### src/rtl/lc3_pkg.sv
// Shared LC-3 PSR definitions: PSR field positions, stack sequencer states,
// default vector base / supervisor stack pointer, and a PSR packing helper.
package lc3_pkg;

  localparam int unsigned PSR_PRIV_BIT = 15;
  localparam int unsigned PSR_PRI_MSB  = 10;
  localparam int unsigned PSR_PRI_LSB  = 8;
  localparam int unsigned PSR_N_BIT    = 2;
  localparam int unsigned PSR_Z_BIT    = 1;
  localparam int unsigned PSR_P_BIT    = 0;

  localparam logic [15:0] VEC_BASE_DEF = 16'h0100;
  localparam logic [15:0] SSP_INIT_DEF = 16'h3000;

  typedef enum logic [2:0] {
    ST_IDLE,
    ST_PUSH_PSR,
    ST_PUSH_PC,
    ST_RD_VEC,
    ST_POP_PC,
    ST_POP_PSR,
    ST_COMMIT
  } psr_state_e;

  // Build a PSR word; unused bits are written as zero.
  function automatic logic [15:0] psr_pack(input logic       priv,
                                           input logic [2:0] pri,
                                           input logic       n,
                                           input logic       z,
                                           input logic       p);
    logic [15:0] w;
    w                            = '0;
    w[PSR_PRIV_BIT]              = priv;
    w[PSR_PRI_MSB:PSR_PRI_LSB]   = pri;
    w[PSR_N_BIT]                 = n;
    w[PSR_Z_BIT]                 = z;
    w[PSR_P_BIT]                 = p;
    return w;
  endfunction

endpackage

### src/rtl/lc3_psr_reg.sv
// Architectural privilege state: PRIV, PRI and the saved USP/SSP pair.
// Updated only through the commit / load ports driven by lc3_psr_stack.
module lc3_psr_reg
  import lc3_pkg::*;
#(
  parameter logic [15:0] SSP_INIT = SSP_INIT_DEF
) (
  input  logic        clk,
  input  logic        rst_n,
  input  logic        commit_en,
  input  logic        commit_priv,
  input  logic [2:0]  commit_pri,
  input  logic        usp_ld,
  input  logic [15:0] usp_in,
  input  logic        ssp_ld,
  input  logic [15:0] ssp_in,
  output logic        priv,
  output logic [2:0]  pri,
  output logic [15:0] usp,
  output logic [15:0] ssp
);

  logic        priv_q, priv_d;
  logic [2:0]  pri_q,  pri_d;
  logic [15:0] usp_q,  usp_d;
  logic [15:0] ssp_q,  ssp_d;

  // Next-state selection for each architectural register.
  always_comb begin
    priv_d = priv_q;
    pri_d  = pri_q;
    usp_d  = usp_q;
    ssp_d  = ssp_q;
    if (commit_en) begin
      priv_d = commit_priv;
      pri_d  = commit_pri;
    end
    if (usp_ld) usp_d = usp_in;
    if (ssp_ld) ssp_d = ssp_in;
  end

  // Register update with asynchronous reset to supervisor mode, priority 0.
  always_ff @(posedge clk or negedge rst_n) begin
    if (!rst_n) begin
      priv_q <= 1'b0;
      pri_q  <= '0;
      usp_q  <= '0;
      ssp_q  <= SSP_INIT;
    end else begin
      priv_q <= priv_d;
      pri_q  <= pri_d;
      usp_q  <= usp_d;
      ssp_q  <= ssp_d;
    end
  end

  assign priv = priv_q;
  assign pri  = pri_q;
  assign usp  = usp_q;
  assign ssp  = ssp_q;

endmodule

### src/rtl/lc3_psr_stack.sv
// LC-3 interrupt entry / RTI sequencer: pushes PSR and PC to the supervisor
// stack, fetches the vector, and on RTI pops PC/PSR and restores NZP, PRIV,
// PRI and R6 (with USP/SSP swap).
// Optional build macro: LC3_RTI_PRIV_CHECK_EN (RTI in user mode raises EXC).
module lc3_psr_stack
  import lc3_pkg::*;
#(
  parameter logic [15:0] SSP_INIT = SSP_INIT_DEF,
  parameter logic [15:0] VEC_BASE = VEC_BASE_DEF
) (
  input  logic        CLK,
  input  logic        RST_N,
  input  logic        INT_REQ,
  input  logic [7:0]  INT_VEC,
  input  logic [2:0]  INT_PRI,
  input  logic        RTI_REQ,
  input  logic [15:0] PC_IN,
  input  logic        N_IN,
  input  logic        Z_IN,
  input  logic        P_IN,
  input  logic [15:0] R6_IN,
  output logic        MEM_REQ,
  output logic        MEM_WE,
  output logic [15:0] MEM_ADDR,
  output logic [15:0] MEM_WDATA,
  input  logic [15:0] MEM_RDATA,
  input  logic        MEM_RDY,
  output logic        PRIV,
  output logic [2:0]  PRI,
  output logic        CC_LD,
  output logic        N_OUT,
  output logic        Z_OUT,
  output logic        P_OUT,
  output logic        PC_LD,
  output logic [15:0] PC_OUT,
  output logic        R6_LD,
  output logic [15:0] R6_OUT,
  output logic        BUSY,
  output logic        EXC
);

  psr_state_e  state_q, state_d;
  logic        is_rti_q, is_rti_d;
  logic [7:0]  vec_q, vec_d;
  logic [2:0]  ipri_q, ipri_d;
  logic [15:0] sp_q, sp_d;
  logic [15:0] rdata_q, rdata_d;
  logic        ppriv_q, ppriv_d;
  logic [2:0]  ppri_q, ppri_d;
  logic [2:0]  pnzp_q, pnzp_d;
  logic        mem_req_q, mem_req_d;
  logic        mem_we_q, mem_we_d;
  logic [15:0] mem_addr_q, mem_addr_d;
  logic [15:0] mem_wdata_q, mem_wdata_d;
  logic        cc_ld_q, cc_ld_d;
  logic        pc_ld_q, pc_ld_d;
  logic        r6_ld_q, r6_ld_d;
  logic        exc_q, exc_d;
  logic [2:0]  nzp_out_q, nzp_out_d;
  logic [15:0] pc_out_q, pc_out_d;
  logic [15:0] r6_out_q, r6_out_d;

  logic        priv, commit_en, commit_priv, usp_ld, ssp_ld;
  logic [2:0]  pri, commit_pri;
  logic [15:0] usp, ssp, usp_in, ssp_in;
  logic        mem_done, rti_blocked;
  logic [15:0] int_sp, sp_ret;

`ifdef LC3_RTI_PRIV_CHECK_EN
  assign rti_blocked = priv;
`else
  assign rti_blocked = 1'b0;
`endif

  assign mem_done = mem_req_q & MEM_RDY;
  assign int_sp   = priv ? ssp : R6_IN;
  assign sp_ret   = sp_q + 16'd2;

  lc3_psr_reg #(
    .SSP_INIT (SSP_INIT)
  ) u_psr_reg (
    .clk         (CLK),
    .rst_n       (RST_N),
    .commit_en   (commit_en),
    .commit_priv (commit_priv),
    .commit_pri  (commit_pri),
    .usp_ld      (usp_ld),
    .usp_in      (usp_in),
    .ssp_ld      (ssp_ld),
    .ssp_in      (ssp_in),
    .priv        (priv),
    .pri         (pri),
    .usp         (usp),
    .ssp         (ssp)
  );

  // Sequencer next state, memory request, and commit outputs.
  always_comb begin
    state_d     = state_q;
    is_rti_d    = is_rti_q;
    vec_d       = vec_q;
    ipri_d      = ipri_q;
    sp_d        = sp_q;
    rdata_d     = rdata_q;
    ppriv_d     = ppriv_q;
    ppri_d      = ppri_q;
    pnzp_d      = pnzp_q;
    mem_req_d   = mem_req_q;
    mem_we_d    = mem_we_q;
    mem_addr_d  = mem_addr_q;
    mem_wdata_d = mem_wdata_q;
    cc_ld_d     = 1'b0;
    pc_ld_d     = 1'b0;
    r6_ld_d     = 1'b0;
    exc_d       = 1'b0;
    nzp_out_d   = nzp_out_q;
    pc_out_d    = pc_out_q;
    r6_out_d    = r6_out_q;
    commit_en   = 1'b0;
    commit_priv = 1'b0;
    commit_pri  = '0;
    usp_ld      = 1'b0;
    usp_in      = R6_IN;
    ssp_ld      = 1'b0;
    ssp_in      = sp_ret;

    unique case (state_q)
      ST_IDLE: begin
        if (RTI_REQ) begin
          if (rti_blocked) begin
            exc_d = 1'b1;
          end else begin
            is_rti_d   = 1'b1;
            sp_d       = R6_IN;
            mem_req_d  = 1'b1;
            mem_we_d   = 1'b0;
            mem_addr_d = R6_IN;
            state_d    = ST_POP_PC;
          end
        end else if (INT_REQ && (INT_PRI > pri)) begin
          is_rti_d    = 1'b0;
          vec_d       = INT_VEC;
          ipri_d      = INT_PRI;
          sp_d        = int_sp;
          usp_ld      = priv;
          mem_req_d   = 1'b1;
          mem_we_d    = 1'b1;
          mem_addr_d  = int_sp - 16'd1;
          mem_wdata_d = psr_pack(priv, pri, N_IN, Z_IN, P_IN);
          state_d     = ST_PUSH_PSR;
        end
      end
      ST_PUSH_PSR: begin
        if (mem_done) begin
          mem_we_d    = 1'b1;
          mem_addr_d  = sp_q - 16'd2;
          mem_wdata_d = PC_IN;
          state_d     = ST_PUSH_PC;
        end
      end
      ST_PUSH_PC: begin
        if (mem_done) begin
          mem_we_d   = 1'b0;
          mem_addr_d = VEC_BASE + {8'h00, vec_q};
          state_d    = ST_RD_VEC;
        end
      end
      ST_RD_VEC: begin
        if (mem_done) begin
          rdata_d   = MEM_RDATA;
          mem_req_d = 1'b0;
          state_d   = ST_COMMIT;
        end
      end
      ST_POP_PC: begin
        if (mem_done) begin
          rdata_d    = MEM_RDATA;
          mem_addr_d = sp_q + 16'd1;
          state_d    = ST_POP_PSR;
        end
      end
      ST_POP_PSR: begin
        if (mem_done) begin
          ppriv_d   = MEM_RDATA[PSR_PRIV_BIT];
          ppri_d    = MEM_RDATA[PSR_PRI_MSB:PSR_PRI_LSB];
          pnzp_d    = {MEM_RDATA[PSR_N_BIT], MEM_RDATA[PSR_Z_BIT], MEM_RDATA[PSR_P_BIT]};
          mem_req_d = 1'b0;
          state_d   = ST_COMMIT;
        end
      end
      ST_COMMIT: begin
        // Strobes and the PRIV/PRI update land on the same edge that returns
        // to IDLE, so a reset before this edge leaves no partial commit.
        state_d   = ST_IDLE;
        pc_out_d  = rdata_q;
        pc_ld_d   = 1'b1;
        r6_ld_d   = 1'b1;
        commit_en = 1'b1;
        if (is_rti_q) begin
          cc_ld_d     = 1'b1;
          nzp_out_d   = pnzp_q;
          commit_priv = ppriv_q;
          commit_pri  = ppri_q;
          if (ppriv_q) begin
            ssp_ld   = 1'b1;
            r6_out_d = usp;
          end else begin
            r6_out_d = sp_ret;
          end
        end else begin
          commit_priv = 1'b0;
          commit_pri  = ipri_q;
          r6_out_d    = sp_q - 16'd2;
        end
      end
      default: state_d = ST_IDLE;
    endcase
  end

  // State and output registers with asynchronous reset.
  always_ff @(posedge CLK or negedge RST_N) begin
    if (!RST_N) begin
      state_q     <= ST_IDLE;
      is_rti_q    <= 1'b0;
      vec_q       <= '0;
      ipri_q      <= '0;
      sp_q        <= '0;
      rdata_q     <= '0;
      ppriv_q     <= 1'b0;
      ppri_q      <= '0;
      pnzp_q      <= '0;
      mem_req_q   <= 1'b0;
      mem_we_q    <= 1'b0;
      mem_addr_q  <= '0;
      mem_wdata_q <= '0;
      cc_ld_q     <= 1'b0;
      pc_ld_q     <= 1'b0;
      r6_ld_q     <= 1'b0;
      exc_q       <= 1'b0;
      nzp_out_q   <= '0;
      pc_out_q    <= '0;
      r6_out_q    <= '0;
    end else begin
      state_q     <= state_d;
      is_rti_q    <= is_rti_d;
      vec_q       <= vec_d;
      ipri_q      <= ipri_d;
      sp_q        <= sp_d;
      rdata_q     <= rdata_d;
      ppriv_q     <= ppriv_d;
      ppri_q      <= ppri_d;
      pnzp_q      <= pnzp_d;
      mem_req_q   <= mem_req_d;
      mem_we_q    <= mem_we_d;
      mem_addr_q  <= mem_addr_d;
      mem_wdata_q <= mem_wdata_d;
      cc_ld_q     <= cc_ld_d;
      pc_ld_q     <= pc_ld_d;
      r6_ld_q     <= r6_ld_d;
      exc_q       <= exc_d;
      nzp_out_q   <= nzp_out_d;
      pc_out_q    <= pc_out_d;
      r6_out_q    <= r6_out_d;
    end
  end

  assign MEM_REQ   = mem_req_q;
  assign MEM_WE    = mem_we_q;
  assign MEM_ADDR  = mem_addr_q;
  assign MEM_WDATA = mem_wdata_q;
  assign PRIV      = priv;
  assign PRI       = pri;
  assign CC_LD     = cc_ld_q;
  assign N_OUT     = nzp_out_q[2];
  assign Z_OUT     = nzp_out_q[1];
  assign P_OUT     = nzp_out_q[0];
  assign PC_LD     = pc_ld_q;
  assign PC_OUT    = pc_out_q;
  assign R6_LD     = r6_ld_q;
  assign R6_OUT    = r6_out_q;
  assign BUSY      = (state_q != ST_IDLE);
  assign EXC       = exc_q;

endmodule

### config.mk
export PLATFORM = ihp-sg13g2
export DESIGN_NAME = lc3_psr_stack
export DESIGN_NICKNAME = d
export VERILOG_FILES = /design/src/rtl/lc3_pkg.sv /design/src/rtl/lc3_psr_reg.sv /design/src/rtl/lc3_psr_stack.sv
export SDC_FILE = /design/constraint.sdc
export NUM_CORES = 1
export LEC_CHECK = 0
export BUFFER_PORTS_ARGS = -buffer_cell sg13g2_buf_2
export CAP_MARGIN = 10
export CORE_MARGIN = 20
export CORE_UTILIZATION = 58
export CTS_CLUSTER_DIAMETER = 200
export DETAILED_ROUTE_END_ITERATION = 7
export PLACE_DENSITY = 0.95
export SLEW_MARGIN = 20
export SYNTH_ARGS = -nofsm -noshare
export SYNTH_HDL_FRONTEND = slang
export SYNTH_SLANG_ARGS = --single-unit
### constraint.sdc
create_clock -name CLK -period 1.8 [get_ports CLK]
set_clock_uncertainty 0.1 [all_clocks]
set_input_delay 0.36 -clock CLK [delete_from_list [all_inputs] [get_ports CLK]]
set_output_delay 0.36 -clock CLK [all_outputs]
set_load 0.005 [all_outputs]
==> flow_summary.json, run 1 <==
{
  "rows": 43,
  "hold_violations": 0,
  "synth_cell_type_count": 36,
  "arrival_ns": 1.89,
  "routed_wl_um": 39500,
  "ys_top_cells_by_area": "dfrbpq_1 (49%), mux2_1 (10%), o21ai_1 (6.3%), nand2_1 (5.0%), a21oi_1 (3.7%)",
  "wl_per_cell_um": 32.6,
  "syn_avg_cell_area_um2": 16.7,
  "power_switching_uw": 1340,
  "diodes": 0,
  "p_clk_share_pct": 43.6,
  "clk_pin_slew_ns": 0.03,
  "synth_top_cell_area_share_pct": 49.2,
  "netlist_instances": 962,
  "place.gp.congestion": 0.558,
  "numCtsBuffers": 49,
  "antenna_found_initial": 0,
  "crit_fanout": 8,
  "antenna_left": 0,
  "crit_required_ns": 1.94,
  "drive_gt1_share_pct": 18.6,
  "finish.utilization_pct": 71.2,
  "h-tree-depth": 5,
  "fillCellCount": 1142,
  "dpl.hpwl_um": 29200,
  "wl_metal2_um": 18700,
  "nets": 1277,
  "ir_drop_v": 0.0123,
  "n_tap_cell": 0,
  "grt_pass1_wl_um": 58200,
  "area_delta_synth_final_pct": 19.6,
  "power_density_nw_per_um2": 462,
  "routed-wl-metal3_um": 17600,
  "p_sw_share_pct": 15.2,
  "post-route-period-util_pct": 97.3,
  "seq_area_frac_synth_pct": 49.2,
  "remaining_drc_errors": 0,
  "synth_fp_nets": 1029,
  "design_area_um2": 19200,
  "die_x_um": 206,
  "dr.pass1.iters": 5,
  "worst_pin_slew_ns": 0.376,
  "yosysTopAreaCell": "dfrbpq_1",
  "status": "complete, but fails checks",
  "die-height_um": 206,
  "setup_tns_ns": 0,
  "drt-vias-per-instance": 6.86,
  "synth_flop_cell": "dfrbpq_1",
  "ios": 145,
  "core-area_um2": 26900,
  "cp-start-kind": "flop",
  "cts_tree": "done",
  "root_buffer": "buf_8",
  "clock_sinks": 161,
  "r2r_setup_slack_ns": 0.05,
  "grtUsageTotal_pct": 12.1,
  "drv_fanout": 1,
  "crit_path_end_kind": "flop",
  "slew_viol_final": 0,
  "dr_total_vias": 8288,
  "drv_cap": 0,
  "metal4WireLength_um": 3070,
  "seqPwrFrac_pct": 54.1,
  "yosysWarnings": 1,
  "post-synth-top-count-cell": "dfrbpq_1",
  "dieArea_um2": 42500,
  "drt_iter0_markers": 700,
  "synth_common_cells": "dfrbpq_1 (161), o21ai_1 (112), nand2_1 (110)",
  "leakage_uw": 0.636,
  "clockBufferDepth": 3,
  "port_buffers": 143,
  "clkLatencyLatePin_ns": 0.38,
  "combPwrFrac_pct": 2.3,
  "relSlewSlack_pct": 85.0,
  "grt_max_degree": 17,
  "setup_viol": 0,
  "grt_overflow": 0,
  "violations": "fanout limit",
  "p_int_uw": 7500,
  "placed_area_um2": 17600,
  "fin_crit_ns": 1.75,
  "netlist_area_um2": 16000,
  "ys_ff_latch": 161,
  "start_util_pct": 59.5,
  "hold_path.class": "in2reg",
  "path_class": "reg2reg",
  "grt_pass1_vias": 7972,
  "max_freq_mhz": 571
}
[metrics by stage]
stage	worst slack (ns)	total power [uW]	cells	hold WS (ns)
floorplan	0.117	4900	962	0.170
global placement	0.0866	5020	1157	0.171
detailed placement	-0.00389	5030	1157	0.177
CTS	0.0659	8850	1207	0.0357
global route	-0.0159	9030	1209	0.0385
finish	0.0485	8850	1209	0.0662
[per-layer routing]
metal | share of wire, % | GRT usage (%) | vias up
Metal1 | - | - | 3958
Metal2 | 47 | 30.1 | 3791
Metal3 | 45 | 18.9 | 524
Metal4 | 7.8 | 0.571 | 15
Metal5 | 0.30 | 0 | -
[cells in the final DEF, fill, tap and decap left out, types with 25 or more instances in the layout]
cell,synthesis,routed
o21ai_1,112,112
a221oi_1,25,25
buf_1,55,127
mux2_1,88,88
a22oi_1,31,31
inv_1,34,35
buf_8,3,33
nor2_1,78,77
buf_2,27,159
nand2_1,110,110
a21oi_1,66,66
dfrbpq_1,161,161
[worst max-delay path, cell delays in order, from the launching register on]
cell and delay [ns]:
dfrbpq_1 0.33, and4_1 0.27, and2_2 0.18, buf_1 0.14, nand2_1 0.11, a22oi_1 0.11
a22oi_1 0.12, nor3_1 0.19, a21oi_1 0.08
[logic make-up (layout without fill, tap and decap cells)]
logic type | count (synthesis) | after routing | share of synthesized area [%]
AO/OA/AOI/OAI | 244 | 244 | 15.2
XOR/XNOR | 35 | 35 | 3.17
buffers and inverters | 126 | 373 | 6.25
flip-flops | 161 | 161 | 49.2
multiplexers | 88 | 88 | 9.96
other | 1 | 1 | 0.0453
AND/OR/NAND/NOR | 307 | 307 | 16.1
[final timing paths]
check / start / end / cells past startpoint
worst max-delay path: sp_q[7]$_DFFE_PN0P_ / MEM_ADDR[9]$_DFFE_PN0P_ / 8
worst min-delay path: MEM_RDATA[15] / ppriv_q$_DFFE_PN0P_ / 3
worst max register to register: sp_q[7]$_DFFE_PN0P_ / MEM_ADDR[9]$_DFFE_PN0P_ / 8
worst min register to register: MEM_WDATA[2]$_DFFE_PN0P_ / MEM_WDATA[2]$_DFFE_PN0P_ / 2
max in group asynchronous: RST_N / sp_q[12]$_DFFE_PN0P_ / 3
min in group asynchronous: RST_N / u_psr_reg.ssp[7]$_DFFE_PN0P_ / 2
[registers in the layout, indices dropped and copies added, names as in the netlist, 8 cells and up]
name / flops
vec_q: 8
u_psr_reg.usp: 16
PC_OUT: 16
MEM_WDATA: 16
R6_OUT: 16
rdata_q: 16
sp_q: 16
u_psr_reg.ssp: 16
MEM_ADDR: 16
[cell type report]
type | count | area, um^2 | share of cell area (%)
Tie cell | 1 | 7.26 | 0.0379
Inverter | 34 | 185 | 0.966
Clock inverter | 1 | 5.44 | 0.0284
Multi-Input combinational cell | 674 | 7140 | 37.2
Clock buffer | 49 | 1500 | 7.85
Timing Repair Buffer | 289 | 2440 | 12.7
Sequential cell | 161 | 7890 | 41.2
[power by group through the flow]
stage / logic, uW / clock network (uW) / registers, uW
2_1_floorplan: 67.3 / 0 / 4830
3_3_place_gp: 193 / 0 / 4830
3_5_place_dp: 200 / 0 / 4830
4_1_cts: 204 / 3860 / 4790
5_1_grt: 223 / 4020 / 4780
6_report: 207 / 3850 / 4790
[timing repair]
action / CTS / global route
setup buffers: 0 / 2
endpoints found under the hold margin: 0 / 0
gates resized for setup: 0 / 4
setup endpoints to repair: 0 / 5
hold buffers: 0 / 0
Note: power is estimated with default switching activity, not from simulation.
==> run 2: changes to the inputs <==
- ABC_AREA: not set -> 1
- CORE_UTILIZATION: 58 -> 57
==> run 2 against run 1 <==
Compared with the run above: the flow finishes with violations (fanout limit, setup timing); setup slack worse by 0.15 ns; final cell count up 2.7%; register-to-register slack worse by 0.15 ns; clock-buffer cell count unchanged; clock power down 1%; maximum frequency down 7.8%; first-iteration DRC count down 23%; highest routed layer unchanged.
==> flow_summary.json, run 2 <==
{
  "area_delta_synth_final_pct": 26.1,
  "remaining_drc_errors": 0,
  "dr_total_vias": 8024,
  "clk_pin_slew_ns": 0.03,
  "yosysWarnings": 1,
  "drt_iter0_markers": 536,
  "path_class": "reg2reg",
  "cts_tree": "done",
  "leakage_uw": 0.550,
  "nets": 1310,
  "design_area_um2": 18500,
  "post-route-period-util_pct": 106,
  "final_cell_mix": "buf_2 (162), dfrbpq_1 (157), buf_1 (143)",
  "h-tree-depth": 5,
  "diodes": 0,
  "synth_fp_nets": 994,
  "grtUsageTotal_pct": 11.4,
  "pre_cts_slack_ns": -0.101,
  "slew_viol_final": 0,
  "antenna_left": 0,
  "wl_per_cell_um": 28.8,
  "dr.pass1.iters": 5,
  "clock_sinks": 161,
  "clkLatencyLatePin_ns": 0.37,
  "post-synth-top-count-cell": "dfrbpq_1",
  "grt_setup_unrepaired": "true",
  "metal4WireLength_um": 3430,
  "die_x_um": 200,
  "violations": "fanout limit, setup timing",
  "hold_violations": 0,
  "port_buffers": 143,
  "netlist_instances": 927,
  "ir_drop_v": 0.0108,
  "ff_latch_area_um2": 7890,
  "hold_path.class": "in2reg",
  "yosysTopAreaCell": "dfrbpq_1",
  "core-area_um2": 24800,
  "routed_wl_um": 35800,
  "setup_viol": 9,
  "path_cells": "inv_4 > buf_1 > nand2b_1 > o21ai_1 > nand4_1 > nor3_2 > nand4_1 > buf_2 > nor3_2 > nand3_1 > nand2_1 > nand3_1 > a21oi_2",
  "power_density_nw_per_um2": 897,
  "ys_top_cells_by_area": "dfrbpq_1 (54%), o21ai_1 (7.1%), nand2_1 (6.3%), a21oi_1 (5.0%), nor2_1 (4.5%)",
  "holdBufCountCts": 0,
  "synth_common_cells": "dfrbpq_1 (161), nand2_1 (127), o21ai_1 (114)",
  "setup_tns_ns": -0.572,
  "syn_avg_cell_area_um2": 15.8,
  "routed-wl-metal3_um": 14100,
  "status": "complete, but fails checks",
  "grt_pass1_wl_um": 51900,
  "mostFrequentLayoutCell": "buf_2",
  "arrival_ns": 2.05,
  "synth_cell_type_count": 32,
  "multi_input_area_um2": 5810,
  "fin_crit_ns": 1.90,
  "max_freq_mhz": 526,
  "rows": 41,
  "n_tap_cell": 0,
  "wl_metal2_um": 18200,
  "grt_pass1_vias": 7447,
  "dieArea_um2": 40100,
  "cpMaxStageDelayCell": "nand4_1",
  "place.gp.congestion": 0.560,
  "die-height_um": 200,
  "synth_flop_cell": "dfrbpq_1",
  "numCtsBuffers": 49,
  "drive_gt1_share_pct": 20.9,
  "ys_ff_latch": 161,
  "placed_area_um2": 16600,
  "crit_path_end_kind": "flop",
  "worst_pin_slew_ns": 0.259,
  "seq_area_frac_synth_pct": 53.9,
  "dpl.hpwl_um": 26300,
  "antenna_found_initial": 0,
  "relSlewSlack_pct": 89.7,
  "drt-vias-per-instance": 6.46,
  "drv_cap": 0,
  "slowest_delay_ns": 0.25,
  "drv_fanout": 1,
  "crit_fanout": 7,
  "cp-start-kind": "flop",
  "ios": 145,
  "synth_top_cell_area_share_pct": 53.9,
  "grt_overflow": 0,
  "worst_slack_ns": -0.100,
  "fillCellCount": 997,
  "netlist_area_um2": 14600,
  "grt_max_degree": 17,
  "root_buffer": "buf_8",
  "clockBufferDepth": 3,
  "crit_required_ns": 1.95,
  "start_util_pct": 59.1
}
[run 2: metal layers]
layer | GRT usage (%) | share of wire [%]
Metal2 | 30.0 | 51
Metal3 | 16.3 | 39
Metal4 | 0.802 | 9.6
Metal5 | 0 | 0.13
[run 2: metrics by stage]
stage	utilization, %	power [uW]	hold WS (ns)	cells
after floorplan	-	10300	0.168	927
after global placement	67.2	12100	0.177	1162
after detailed placement	67.2	12400	0.183	1162
after CTS	73.3	16300	0.0407	1212
after global routing	74.5	17300	0.0391	1242
final	74.5	16600	0.0621	1242
[run 2: repair_timing]
item	4_1_cts	5_1_grt
setup buffers	0	30
pin swaps	1	15
endpoints found under the hold margin	0	0
resized for setup	3	23
setup endpoints to repair	3	23
[run 2: final cells by class]
type	instances	area share, %
clock buffer	49	8.15
tie	1	0.0393
timing repair buffer	310	14.1
sequential	161	42.8
multi-input combinational	605	31.4
inverter	115	3.51
clock inverter	1	0.0295
[run 2: logic make-up after synthesis]
group / count (synthesis) / share of synthesized area, %
simple gates: 307 / 16.9
flops: 161 / 53.9
mux: 35 / 4.34
xor+xnor: 22 / 2.18
other cells: 1 / 0.0496
compound gates: 241 / 15.8
buf+inv: 160 / 6.96
[run 2: path summary, 6_finish.rpt]
path	start	end	slack (ns)	cells past startpoint
min in group asynchronous	RST_N	MEM_WDATA[15]$_DFFE_PN0P_	0.11	1
min reg2reg	R6_OUT[6]$_DFFE_PN0P_	R6_OUT[6]$_DFFE_PN0P_	0.19	2
max in group asynchronous	RST_N	u_psr_reg.usp[5]$_DFFE_PN0P_	0.95	4
min	PC_IN[11]	MEM_WDATA[11]$_DFFE_PN0P_	0.06	3
max reg2reg	u_psr_reg.priv$_DFFE_PN0P_	MEM_ADDR[15]$_DFFE_PN0P_	-0.10	13
max	u_psr_reg.priv$_DFFE_PN0P_	MEM_ADDR[15]$_DFFE_PN0P_	-0.10	13
[run 2: report_power, final]
group          switching [uW]  internal (uW)
Clock                    1180           2630
Combinational            3000           1980
Sequential                653           7110
[run 2: critical path: cells and delay by family (launching register included)]
family	cells	cell delay, ns
DFF	1	0.21
and+or+nand+nor	8	1.00
buffers and inverters	3	0.27
AOI/OAI and AO/OA	2	0.17
==> run 3: changes to the inputs <==
- BUFFER_PORTS_ARGS: -buffer_cell sg13g2_buf_2 -> -buffer_cell sg13g2_buf_4
==> run 3 against run 2 <==
Compared with the run above: the flow still finishes with violations (fanout limit, setup timing); clock-buffer cell count unchanged; maximum frequency increased by 2.5%; power increased by 2.4%; clock power hardly changed; sequential power up 0.8%; final area rose by 4.6%; final cell count is 0.40% higher; sequential share of layout area is 1.9 points lower; core utilization grew 3.4 points; flip-flop and latch count is the same; via count rose by 0.20%; highest routed layer unchanged.
==> flow_summary.json, run 3 (synthesized netlist as in run 2, its figures left out) <==
{
  "fillCellCount": 931,
  "drive_gt1_share_pct": 21.3,
  "critPathBufInv": 0,
  "hold_path.class": "in2reg",
  "port_buffers": 143,
  "rows": 41,
  "drv_cap": 0,
  "grt_overflow": 0,
  "seqPwrFrac_pct": 46.2,
  "setup_viol": 6,
  "holdBufCountCts": 0,
  "hold_violations": 0,
  "grt_pass1_wl_um": 52700,
  "crit_fanout": 4,
  "dp_cells": 1164,
  "arrival_ns": 1.99,
  "routed_wl_um": 36000,
  "cpMaxStageDelayCell": "dfrbpq_2",
  "clock_sinks": 161,
  "cts_tree": "done",
  "n_tap_cell": 0,
  "worst_slack_ns": -0.0532,
  "slew_viol_final": 0,
  "dieArea_um2": 40100,
  "remaining_drc_errors": 0,
  "numCtsBuffers": 49,
  "diodes": 0,
  "fin_crit_ns": 1.85,
  "nets": 1315,
  "clockBufferDepth": 3,
  "start_util_pct": 59.1,
  "slowest_delay_ns": 0.21,
  "clk_pin_slew_ns": 0.03,
  "core-area_um2": 24800,
  "grtUsageTotal_pct": 11.5,
  "die_x_um": 200,
  "power_density_nw_per_um2": 877,
  "antenna_left": 0,
  "violations": "fanout limit, setup timing",
  "grt_pass1_vias": 7505,
  "mostFrequentLayoutCell": "dfrbpq_1",
  "leakage_uw": 0.520,
  "wl_per_cell_um": 28.9,
  "h-tree-depth": 5,
  "area_delta_synth_final_pct": 31.9,
  "drt-vias-per-instance": 6.45,
  "drt_iter0_markers": 580,
  "path_cells": "nand2_1 > nand3_1 > nor3_2 > nand4_1 > nor3_2 > nand4_1 > nor3_2 > nand3_1 > nand2_2 > nand2_2 > a22oi_1",
  "drv_fanout": 1,
  "grt_setup_unrepaired": "true",
  "p_clk_share_pct": 22.5,
  "ir_drop_v": 0.0183,
  "p_sw_share_pct": 28.6,
  "post-route-period-util_pct": 103,
  "path_class": "reg2reg",
  "die-height_um": 200,
  "antenna_found_initial": 0,
  "grt_max_degree": 17,
  "instances_no_fill": 1247,
  "fin_hold_ws_ns": 0.0618,
  "dr_total_vias": 8040,
  "dr.pass1.iters": 5,
  "crit_path_end_kind": "flop",
  "root_buffer": "buf_8",
  "worst_pin_slew_ns": 0.311,
  "dpl.hpwl_um": 27500,
  "p_int_uw": 12100,
  "crit_required_ns": 1.93,
  "critical-path-top-delay-family": "simple AND/OR/NAND/NOR gates",
  "critical_path.most_common_cell": "nor3_2",
  "final_cell_mix": "dfrbpq_1 (158), buf_4 (144), buf_1 (143)",
  "relSlewSlack_pct": 87.6,
  "ios": 145,
  "place.gp.congestion": 0.556,
  "status": "complete, but fails checks",
  "max_freq_mhz": 540,
  "clkLatencyLatePin_ns": 0.38,
  "combPwrFrac_pct": 31.4,
  "power_switching_uw": 4840,
  "cp-start-kind": "flop"
}
-- run 3: cell count changes in the layout (fill, tap and decap cells not counted) --
cell	before	now
dfrbpq_1	157	158
nor2_2	15	14
buf_2	162	24
buf_8	35	37
nand2_2	9	14
buf_4	3	144
inv_2	2	1
nand2b_2	1	0
nand2_1	122	117
nand2b_1	15	16
inv_4	1	2
nor2_1	84	85
dfrbpq_2	4	3
-- run 3: area by class of cell --
cell class,instances,area (um^2),area share [%]
Multi-Input combinational cell,605,5820,30.1
Inverter,115,651,3.37
Clock buffer,49,1500,7.79
Tie cell,1,7.26,0.0376
Clock inverter,1,5.44,0.0282
Timing Repair Buffer,315,3440,17.8
Sequential cell,161,7890,40.9
-- run 3: what timing repair did --
action | in CTS | in global routing
setup buffers | 3 | 30
gates resized for setup | 6 | 29
pin swaps | 2 | 19
setup endpoints to repair | 6 | 25
gates cloned | 0 | 0
-- run 3: metrics by stage --
| step | cell area [um^2] | total power [uW] | setup TNS [ns] | setup WS [ns] | utilization (%) |
|---|---|---|---|---|---|
| 2_1_floorplan | 14600 | 10300 | -0.0874 | -0.0542 | - |
| 3_3_place_gp | 17400 | 12600 | -0.0205 | -0.0123 | 70.4 |
| 3_5_place_dp | 17400 | 12800 | -0.495 | -0.107 | 70.4 |
| 4_1_cts | 19000 | 16700 | 0 | 0.00871 | 76.7 |
| 5_1_grt | 19300 | 17700 | -1.17 | -0.133 | 78.0 |
| 6_report | 19300 | 16900 | -0.210 | -0.0532 | 78.0 |
-- run 3: final timing paths --
kind,startpoint,to,slack [ns],cells past startpoint
max,u_psr_reg.priv$_DFFE_PN0P_,MEM_ADDR[14]$_DFFE_PN0P_,-0.05,11
min reg2reg,rdata_q[12]$_DFFE_PN0P_,rdata_q[12]$_DFFE_PN0P_,0.19,2
min,MEM_RDATA[12],rdata_q[12]$_DFFE_PN0P_,0.06,3
max in group asynchronous,RST_N,rdata_q[7]$_DFFE_PN0P_,0.96,4
max reg2reg,u_psr_reg.priv$_DFFE_PN0P_,MEM_ADDR[14]$_DFFE_PN0P_,-0.05,11
min in group asynchronous,RST_N,MEM_WDATA[9]$_DFFE_PN0P_,0.09,1
-- run 3: metal layers --
metal	wire length [um]	GRT usage, %	share of wire [%]	vias to the layer above
Metal3	14200	16.4	40	536
Metal1	-	-	-	3850
Metal5	23	0	0.064	-
Metal4	3400	0.501	9.5	2
Metal2	18300	30.9	51	3652
-- run 3: power by group through the flow --
stage | registers [uW] | clock network [uW] | logic [uW]
after floorplan | 7570 | 0 | 2770
after global placement | 7760 | 0 | 4800
after detailed placement | 7810 | 0 | 5010
after CTS | 7800 | 3820 | 5110
after global routing | 7940 | 3990 | 5800
final | 7820 | 3810 | 5310
-- run 3: tightest hold or removal path, cell delays in order --
cell	delay, ns
buf_4	0.06
nor2_1	0.06
a21oi_1	0.03
